**src/rtl/hitreg_pkg.sv**
```systemverilog
// Shared field layout and helpers for the fitter hit-input stage.
package hitreg_pkg;

    localparam int ID_LO    = 18;
    localparam int ID_W     = 3;
    localparam int Z_LO     = 15;
    localparam int SIGN_BIT = 14;
    localparam int HIT_W    = 14;
    localparam int C_SIGN   = 18;
    localparam int C_LO     = 12;
    localparam int C_W      = 6;
    localparam int PHI_W    = 12;

    localparam logic [2:0] TRK_ID_DEF = 3'd5;

    typedef enum logic {
        IDLE,
        PAYLOAD
    } trk_phase_t;

    // Magnitude gets an implied LSB of 1 so a track c can never be zero.
    function automatic logic [7:0] twocomp_sm(input logic sign, input logic [5:0] mag);
        logic [7:0] v;
        v = {1'b0, mag, 1'b1};
        return sign ? (~v + 8'd1) : v;
    endfunction

endpackage

```
**src/rtl/layer_hitmem.sv**
```systemverilog
// One per-layer hit buffer with its own odometer digit (read pointer).
module layer_hitmem
    import hitreg_pkg::*;
#(
    parameter int DEPTH = 8,
    parameter int W     = 19
) (
    input  logic                       clock,
    input  logic                       reset,
    input  logic                       clear,
    input  logic                       wr,
    input  logic [W-1:0]               wdata,
    input  logic                       adv,
    output logic [W-1:0]               rdata,
    output logic                       last,
    output logic                       empty,
    output logic [$clog2(DEPTH):0]     count,
    output logic                       overflow
);
    localparam int AW = $clog2(DEPTH);
    localparam int CW = AW + 1;
    localparam logic [CW-1:0] ONE = CW'(1);

    logic [W-1:0]  mem [DEPTH];
    logic [AW-1:0] rdptr;
    logic          full;

    assign full  = (count == CW'(DEPTH));
    assign empty = (count == '0);
    assign last  = empty | ({1'b0, rdptr} == (count - ONE));
    assign rdata = empty ? '0 : mem[rdptr];

    always_ff @(posedge clock or posedge reset) begin
        if (reset) begin
            count    <= '0;
            rdptr    <= '0;
            overflow <= 1'b0;
        end else if (clear) begin
            count    <= '0;
            rdptr    <= '0;
            overflow <= 1'b0;
        end else begin
            if (wr) begin
                if (full) overflow <= 1'b1;
                else      count    <= count + ONE;
            end
            // An empty or exhausted digit wraps and hands the carry upward.
            if (adv) rdptr <= last ? '0 : rdptr + 1'b1;
        end
    end

    always_ff @(posedge clock) begin
        if (wr && !full && !clear) mem[count[AW-1:0]] <= wdata;
    end

endmodule

```
**src/rtl/hit_layer_combiner.sv**
```systemverilog
// Demultiplexes event words into layer/track buffers and steps through
// every hit combination odometer-style.
module hit_layer_combiner
    import hitreg_pkg::*;
#(
    parameter int               NLAYERS = 5,
    parameter int               DEPTH   = 8,
    parameter int               DW      = 16,
    parameter int               ZW      = 3,
    parameter logic [2:0]       TRK_ID  = TRK_ID_DEF,
    parameter logic [NLAYERS-1:0] ZMASK = 5'b11011
) (
    input  logic                                       clock,
    input  logic                                       reset,
    input  logic                                       clear,
    input  logic                                       we,
    input  logic [22:0]                                din,
    input  logic [11:0]                                phioffset,
    input  logic                                       gnext,
    output logic [NLAYERS*DW-1:0]                      hit_out,
    output logic [NLAYERS*ZW-1:0]                      z_out,
    output logic [DW-1:0]                              trk_c,
    output logic [DW-1:0]                              trk_phi,
    output logic [NLAYERS:0]                           empty,
    output logic [NLAYERS:0]                           overflow,
    output logic [(NLAYERS+1)*($clog2(DEPTH)+1)-1:0]   nhits,
    output logic                                       glast,
    output logic                                       trklast,
    output logic                                       out_of_order,
    output logic                                       bad_id
);
    localparam int NB = NLAYERS + 1;
    localparam int CW = $clog2(DEPTH) + 1;

    trk_phase_t     state;
    logic           seen_trk;
    logic [2:0]     id;
    logic           is_sil;
    logic           is_trk;
    logic           idle;
    logic [NB-1:0]  last;
    logic [NB-1:0]  carry;
    logic           all_last;
    logic           sil_last;
    logic [7:0]     c8;
    logic [12:0]    phi13;
    logic [2*DW-1:0] trk_word;
    logic           unused_din;

    assign id     = din[ID_LO +: ID_W];
    assign is_sil = id < 3'(NLAYERS);
    assign is_trk = id == TRK_ID;
    assign idle   = state == IDLE;

    assign unused_din = ^din[22:21];

    assign c8       = twocomp_sm(din[C_SIGN], din[C_LO +: C_W]);
    assign phi13    = {1'b0, din[PHI_W-1:0]} - {1'b0, phioffset};
    assign trk_word = {{(DW-8){c8[7]}}, c8, {(DW-13){phi13[12]}}, phi13};

    assign carry[0] = gnext;
    assign all_last = &last;
    assign sil_last = &last[NLAYERS-1:0];

    for (genvar k = 0; k < NB; k++) begin : g_buf
        if (k < NB - 1) begin : g_carry
            assign carry[k+1] = carry[k] & last[k];
        end
        if (k < NLAYERS) begin : g_sil
            logic [DW+ZW-1:0] wdata;
            logic [DW+ZW-1:0] rdata;
            assign wdata = {din[SIGN_BIT], {(DW-HIT_W-1){1'b0}},
                            din[HIT_W-1:0],
                            ZMASK[k] ? din[Z_LO +: ZW] : {ZW{1'b0}}};
            layer_hitmem #(.DEPTH(DEPTH), .W(DW+ZW)) u_mem (
                .clock    (clock),
                .reset    (reset),
                .clear    (clear),
                .wr       (we & idle & is_sil & (id == 3'(k))),
                .wdata    (wdata),
                .adv      (carry[k]),
                .rdata    (rdata),
                .last     (last[k]),
                .empty    (empty[k]),
                .count    (nhits[k*CW +: CW]),
                .overflow (overflow[k])
            );
            assign hit_out[k*DW +: DW] = rdata[ZW +: DW];
            assign z_out[k*ZW +: ZW]   = rdata[ZW-1:0];
        end else begin : g_trk
            logic [2*DW-1:0] rdata;
            layer_hitmem #(.DEPTH(DEPTH), .W(2*DW)) u_mem (
                .clock    (clock),
                .reset    (reset),
                .clear    (clear),
                .wr       (we & ~idle),
                .wdata    (trk_word),
                .adv      (carry[k]),
                .rdata    (rdata),
                .last     (last[k]),
                .empty    (empty[k]),
                .count    (nhits[k*CW +: CW]),
                .overflow (overflow[k])
            );
            assign trk_c   = rdata[DW +: DW];
            assign trk_phi = rdata[DW-1:0];
        end
    end

    always_ff @(posedge clock or posedge reset) begin
        if (reset) begin
            state        <= IDLE;
            seen_trk     <= 1'b0;
            glast        <= 1'b0;
            trklast      <= 1'b0;
            out_of_order <= 1'b0;
            bad_id       <= 1'b0;
        end else if (clear) begin
            state        <= IDLE;
            seen_trk     <= 1'b0;
            glast        <= 1'b0;
            trklast      <= 1'b0;
            out_of_order <= 1'b0;
            bad_id       <= 1'b0;
        end else begin
            out_of_order <= we & idle & is_sil & seen_trk;
            bad_id       <= we & idle & ~is_sil & ~is_trk;
            if (gnext & all_last) glast   <= 1'b1;
            if (gnext & sil_last) trklast <= 1'b1;
            // The word after a header is payload, whatever its ID bits say.
            unique case (state)
                IDLE: begin
                    if (we & is_trk) begin
                        state    <= PAYLOAD;
                        seen_trk <= 1'b1;
                    end
                end
                PAYLOAD: begin
                    if (we) state <= IDLE;
                end
                default: state <= IDLE;
            endcase
        end
    end

endmodule
```
**config.mk**
```make
export PLATFORM = ihp-sg13g2
export DESIGN_NAME = hit_layer_combiner
export DESIGN_NICKNAME = d
export VERILOG_FILES = /design/src/rtl/hitreg_pkg.sv /design/src/rtl/layer_hitmem.sv /design/src/rtl/hit_layer_combiner.sv
export SDC_FILE = /design/constraint.sdc
export NUM_CORES = 1
export LEC_CHECK = 0
export BUFFER_PORTS_ARGS = -buffer_cell sg13g2_buf_2
export CAP_MARGIN = 20
export CORE_ASPECT_RATIO = 2
export CORE_MARGIN = 24
export CORE_UTILIZATION = 35
export CTS_CLUSTER_DIAMETER = 150
export DETAILED_ROUTE_END_ITERATION = 8
export SLEW_MARGIN = 30
export SYNTH_ARGS = -nofsm -noshare
export SYNTH_HDL_FRONTEND = slang
export SYNTH_SLANG_ARGS = --single-unit
```
**constraint.sdc**
```tcl
create_clock -name clock -period 1.55 [get_ports clock]
set_input_delay 0.155 -clock clock [delete_from_list [all_inputs] [get_ports clock]]
set_output_delay 0.155 -clock clock [all_outputs]
set_load 0.01 [all_outputs]
```
==> results.tsv, run 1 <==
stage	metric	value	unit
outcome	status	finished, violations left	
outcome	violations	max-fanout violations, negative setup slack	
placed_design	hpwl	133000	um
cts	cts_tree	built	
worst_setup_path	crit_required	1850	ps
floorplan	die_area	277000	um2
final_layout	fin_nets	5122	
drt	first_pass_iters	5	
yosys	synth_flop_cell	dfrbpq_1	
yosys	ys_seq_elements	910	
worst_setup_path	endpoint_kind	register	
worst_setup_path	cp-start-kind	input port	
worst_setup_path	critPathMaxFanout	8	
hold_path	min_from	din[16]	
final_layout	multi_input_area	31600	um2
drt	wire_per_inst	34.2	um
grt	antenna_found_initial	2	
yosys	netlist_area	79300	um2
timing	fmax	0.602	GHz
yosys	syn_inst	3502	
floorplan	initial_core_util	0.352	
cts	clockBufferDepth	4	
cts	cts-root-buf	buf_16	
timing	setup_slack	-111	ps
cts	clock-sinks	910	
worst_setup_path	reg2reg_from	g_buf[0].g_sil.u_mem.count[1]	
grt	grt-ovfl-total	0	
timing	slew_viol_final	0	
final_layout	drive_above_1_share	0.211	
timing	rsz0062_at_grt	true	
final_layout	nFillCells	12400	
worst_setup_path	crit_slowest_cell	dlygate4sd3_1	
yosys	yosysMostFrequentCell	dfrbpq_1	
floorplan	tap_cells	0	
power_and_ir_drop	p_leak	8390	nW
yosys	yosys_warnings	1	
timing	post-route-period-util	1.07	
drt	avgViaCountPerCell	5.89	
drt	drc	0	
timing	worst_clock_skew	19.0	ps
hold_path	hold_class	in -> reg	
worst_setup_path	cp_cell_sequence	dlygate4sd3_1, buf_2, nor2b_2, nor2b_2, buf_8, buf_1, buf_2, nand2_2, nor2_2, nand2_2, buf_1, or2_2, buf_8, mux2_1	
power_and_ir_drop	power_density	584	nW/um2
power_and_ir_drop	ir_worst_vdd	21.4	mV
yosys	synth-seq-area-share	0.562	
yosys	synth_top_cells_by_count	dfrbpq_1 (910), mux2_1 (607), nand2_1 (422)	
floorplan	die_h	721	um
grt	first_global_vias	31100	
drt	vias	30000	
yosys	synth_top_cell_by_area	dfrbpq_1	
hold_path	hold-path-endpoint	g_buf[1].g_sil.u_mem.mem[1][1]	
cts	cts_made_buffers	163	
hold_path	min_path_cells	2	
drt	finalWirelength	174000	um
yosys	yosys.area.top_type_share	0.562	
worst_setup_path	slowest_delay	380	ps
drt	drt-initial-drc-count	1519	
timing	tns	-5370	ps
floorplan	die_x	385	um
floorplan	core.rowCount	177	
floorplan	boundaryPins	207	
worst_setup_path	crit_arrival	1960	ps
final_layout	antenna_cells	0	
timing	finalHoldViolCount	0	
yosys	synth_area_leaders	dfrbpq_1 (56%), mux2_1 (14%), mux4_1 (10%), nand2_1 (3.9%), o21ai_1 (3.0%)	
cts	clk_latency	420	ps
grt	grt_pass1_wl	251000	um
worst_setup_path	r2r_end	g_buf[4].g_sil.u_mem.rdptr[2]	
drt	ant_nets	0	
timing	setup_violations	137	
yosys	syn_area_per_cell	22.6	um2
floorplan	coreArea	225000	um2
grt	grtUsageTotal	0.0796	
power_and_ir_drop	total_power	61.2	mW
cts	htree_levels	5	
placed_design	port_buffers	196	
timing	max-slew-margin-rel	0.833	
timing	period_needed	1660	ps
worst_setup_path	worstSetupPathType	in -> reg	
grt	grt_start_max_net_pins	17	
placed_design	place_congestion	0.517	
cts	clk_pin_slew_worst_paths	20	ps
worst_setup_path	worst_r2r_path_depth	10	
job	cap_violations	0	
timing	worst_pin_slew	418	ps
final_layout	syn_to_final_growth	32.1	%
placed_design	place_ws	-163	ps
yosys	ys_types	38	
worst_setup_path	r2r_slack	-40	ps
final_layout	ff_latch_area	44600	um2
timing	fanout_violations	1	
cell type report:
cell class,instances,area share
Inverter,37,0.00197
Clock inverter,1,0.0000693
Timing Repair Buffer,990,0.134
Sequential cell,910,0.426
Multi-Input combinational cell,2116,0.302
Clock buffer,177,0.0766
Tie cell,864,0.0598
routing by layer:
metal	GRT usage	wire (um)	vias up	part of all wire
Metal2	0.209	99400	14000	0.57
Metal1	-	-	15500	-
Metal3	0.116	69800	542	0.40
Metal4	0.00239	5110	4	0.029
Metal5	0	98	-	0.00056
registers in the layout, indices dropped and copies added, names as in the netlist:
register and cells:
trklast 1, g_buf.g_sil.u_mem.rdptr 15, g_buf.g_sil.u_mem.overflow 5, glast 1, out_of_order 1, g_buf.g_trk.u_mem.rdptr 3, bad_id 1, g_buf.g_sil.u_mem.count 20
g_buf.g_sil.u_mem.mem 696, g_buf.g_trk.u_mem.overflow 1, state 1, g_buf.g_trk.u_mem.mem 160, seen_trk 1, g_buf.g_trk.u_mem.count 4
cells by family after synthesis:
logic type / after synthesis / synth area share
buffers and inverters: 474 / 0.0521
muxes: 821 / 0.242
other: 2 / 0.000183
DFF: 910 / 0.562
AOI/OAI and AO/OA: 440 / 0.0517
and+or+nand+nor: 795 / 0.0812
xor gates and xnor gates: 60 / 0.0110
timing repair:
item | in CTS | in global routing
pin swaps | 75 | 102
setup endpoints to repair | 255 | 391
gates resized for setup | 434 | 262
setup buffers | 58 | 67
hold buffers | 7 | 0
hold endpoints to repair | 10 | 0
cell usage in the layout (no fill, tap or decap), drive strengths merged, types with 4 or more instances in the layout:
cell type,n
dfrbpq,910
buf,1160
or2,11
nand2b,120
and2,20
o21ai,258
a22oi,17
mux4,214
nand3,25
nor2,103
and3,5
a21o,11
a21oi,150
inv,38
xor2,27
tielo,8
nand4,7
nor2b,31
nand2,425
mux2,607
nor4,16
tiehi,856
nor3,25
dlygate4sd3,7
a221oi,4
xnor2,33
or3,5
worst max-delay path: cells and delay by family:
family | cells | cell delay [ps]
AND/OR/NAND/NOR | 6 | 720
buffers and inverters | 7 | 940
multiplexers | 1 | 140
worst max-delay path by stage:
| stage | from | to | slack, ps | cells past startpoint |
|---|---|---|---|---|
| 2_1_floorplan | g_buf[0].g_sil.u_mem.count[1] | g_buf[5].g_trk.u_mem.rdptr[2] | -40 | 13 |
| 3_3_place_gp | din[3] | g_buf[5].g_trk.u_mem.mem[1][5] | -170 | 10 |
| 3_5_place_dp | we | g_buf[3].g_sil.u_mem.mem[5][1] | -160 | 12 |
| 4_1_cts | g_buf[1].g_sil.u_mem.rdptr[2] | hit_out[26] | -110 | 8 |
| 5_1_grt | g_buf[2].g_sil.u_mem.count[1] | g_buf[4].g_sil.u_mem.rdptr[2] | -200 | 12 |
| 6_report | we | g_buf[0].g_sil.u_mem.mem[7][1] | -110 | 14 |
where the power goes:
group	internal, mW	total, mW	switching (mW)
clock network	16.6	24.5	7.90
logic	1.83	3.56	1.73
registers	32.9	33.1	0.283
total	51.3	61.2	9.92
metrics by stage:
stage | hold WS [ps] | cell area (um2) | std cells | util
global placement | 270 | 91000 | 4810 | 0.404
finish | 98.3 | 105000 | 5095 | 0.465
floorplan | 260 | 85600 | 4364 | -
detailed placement | 276 | 91000 | 4810 | 0.404
CTS | 34.8 | 102000 | 5040 | 0.455
global route | 34.5 | 105000 | 5095 | 0.465
(Power assumes the default switching activity.)
==> run 2, diff against run 1 <==
--- a/config.mk
+++ b/config.mk
@@ -12,6 +12,8 @@
 export CORE_UTILIZATION = 35
 export CTS_CLUSTER_DIAMETER = 150
 export DETAILED_ROUTE_END_ITERATION = 8
+export REMOVE_ABC_BUFFERS = 1
+export SKIP_LAST_GASP = 1
 export SLEW_MARGIN = 30
 export SYNTH_ARGS = -nofsm -noshare
 export SYNTH_HDL_FRONTEND = slang
==> run 2 against run 1 <==
Compared with the run above: the flow still finishes with violations (max-fanout violations, negative setup slack); critical endpoint is now g_buf[1].g_sil.u_mem.mem[2][11]; worst setup slack better by 11 ps; register-to-register slack worse by 30 ps; total power about the same; via count barely moved; sequential power barely moved; non-clock buffer count shrank 13; combinational power hardly changed.
==> results.tsv, run 2 (same netlist as run 1, synthesis figures left out) <==
stage	metric	value	unit
worst_setup_path	critPathMaxFanout	8	
timing	period_needed	1650	ps
grt	antenna_found_initial	3	
cts	cts_made_buffers	163	
final_layout	nFillCells	12400	
floorplan	tap_cells	0	
hold_path	hold_class	in -> reg	
cts	htree_levels	5	
grt	grt-ovfl-total	0	
timing	setup_violations	51	
worst_setup_path	reg2reg_from	g_buf[0].g_sil.u_mem.count[1]	
grt	first_global_vias	30800	
worst_setup_path	slowest_delay	390	ps
placed_design	place_congestion	0.507	
final_layout	drive_above_1_share	0.198	
drt	first_pass_iters	5	
worst_setup_path	cp_cell_sequence	dlygate4sd3_1, buf_2, nor2b_1, nand2_2, nor2_2, nand2b_1, buf_1, nor2_2, buf_2, buf_8, buf_1, mux2_1	
floorplan	coreArea	225000	um2
final_layout	largest_reg_flops	696	
hold_path	min_from	din[16]	
worst_setup_path	startpoint	din[18]	
grt	grt_pass1_wl	252000	um
timing	fmax	0.606	GHz
power_and_ir_drop	p_leak	8410	nW
timing	slew_viol_final	0	
timing	hold_slack	112	ps
timing	post-route-period-util	1.06	
drt	vias	30000	
power_and_ir_drop	power_density	586	nW/um2
final_layout	syn_to_final_growth	31.7	%
timing	max-slew-margin-rel	0.781	
worst_setup_path	crit_family	buffers and inverters	
final_layout	finalCoreUtilization	0.464	
drt	finalWirelength	175000	um
timing	worst_pin_slew	548	ps
cts	cts-root-buf	buf_16	
cts	clockBufferDepth	4	
grt	grtUsageTotal	0.0802	
timing	worst_clock_skew	18.9	ps
timing	setup_slack	-100	ps
cts	clock-sinks	910	
final_layout	layout_common_cells	dfrbpq_1 (878), tiehi (856), mux2_1 (607), buf_1 (371), nand2_1 (362)	
placed_design	port_buffers	196	
final_layout	fin_nets	5109	
drt	ant_nets	0	
timing	fanout_violations	1	
power_and_ir_drop	total_power	61.2	mW
floorplan	boundaryPins	207	
power_and_ir_drop	ir_worst_vdd	15.3	mV
floorplan	die_area	277000	um2
floorplan	die_x	385	um
timing	finalHoldViolCount	0	
job	cap_violations	0	
cts	clk_pin_slew_worst_paths	20	ps
final_layout	final_common_cell	dfrbpq_1	
outcome	status	finished, violations left	
floorplan	die_h	721	um
worst_setup_path	critical_path_buf_inv_count	6	
worst_setup_path	worstSetupPathType	in -> reg	
worst_setup_path	crit_required	1850	ps
worst_setup_path	cp-start-kind	input port	
cts	clk_latency	430	ps
drt	avgViaCountPerCell	5.90	
worst_setup_path	crit_slowest_cell	dlygate4sd3_1	
worst_setup_path	crit_arrival	1950	ps
floorplan	core.rowCount	177	
grt	grt_start_max_net_pins	17	
drt	wire_per_inst	34.4	um
cts	cts_tree	built	
timing	rsz0062_at_grt	true	
worst_setup_path	endpoint_kind	register	
outcome	violations	max-fanout violations, negative setup slack	
placed_design	hpwl	134000	um
drt	drc	0	
floorplan	initial_core_util	0.352	
drt	drt-initial-drc-count	1563	
run 2: cell types whose count changed in the layout (fill, tap and decap cells not counted), moves of 4 or more:
cell / delta
a21oi_1: +7
a21oi_2: -7
antennanp: +5
buf_1: +9
buf_2: -11
buf_4: -14
buf_8: -6
dlygate4sd3_1: +7
nand2_1: +22
nand2_2: -22
nor4_1: +4
nor4_2: -4
run 2: cell type report:
type / count / area (um2) / share of cell area
Sequential cell: 910 / 44600 / 0.427
Multi-Input combinational cell: 2116 / 31400 / 0.301
Timing Repair Buffer: 977 / 13800 / 0.132
Clock buffer: 177 / 8030 / 0.0769
Tie cell: 864 / 6270 / 0.0600
Inverter: 37 / 209 / 0.00200
Antenna cell: 5 / 27.2 / 0.000261
Clock inverter: 1 / 7.26 / 0.0000695
run 2: repair_timing:
action / in CTS / in global routing
hold buffers: 13 / 1
hold endpoints to repair: 20 / 1
pin swaps: 78 / 91
setup buffers: 60 / 82
setup endpoints to repair: 153 / 237
resized for setup: 426 / 229
run 2: worst register-to-register path, stage delays in order, from the launching register on:
cell and delay, ps:
dfrbpq_2 200, xor2_1 120, mux2_1 170, o21ai_1 110
a21o_1 160, a21o_1 140, nand4_1 180, buf_4 150
buf_8 80, and2_1 70, mux2_1 100
run 2: worst paths after layout:
kind	end	slack, ps	cells after the start
hold / removal	g_buf[0].g_sil.u_mem.mem[3][1]	110	2
hold reg to reg	g_buf[5].g_trk.u_mem.mem[5][4]	280	2
max in group asynchronous	g_buf[3].g_sil.u_mem.rdptr[2]	990	4
setup / recovery	g_buf[1].g_sil.u_mem.mem[2][11]	-100	12
setup reg to reg	g_buf[4].g_sil.u_mem.rdptr[2]	-70	10
min in group asynchronous	state	250	3
run 2: routing by layer:
metal | track usage | vias up | routed length, um
Metal5 | 0 | - | 10
Metal2 | 0.211 | 14000 | 100000
Metal3 | 0.116 | 513 | 69700
Metal1 | - | 15500 | -
Metal4 | 0.00256 | 2 | 5110
run 2: where the power goes:
group / internal, mW / switching (mW)
sequential: 32.9 / 0.286
clock: 16.6 / 7.87
combinational: 1.85 / 1.69
run 2: stage by stage:
step / setup TNS [ps] / area, um2 / worst slack, ps / cells
floorplan: -259850 / 81600 / -1210 / 3927
global placement: -10180 / 90600 / -142 / 4766
detailed placement: -12120 / 90600 / -143 / 4766
CTS: -4040 / 102000 / -97.5 / 5010
global route: -16220 / 104000 / -189 / 5082
finish: -1490 / 104000 / -100 / 5087
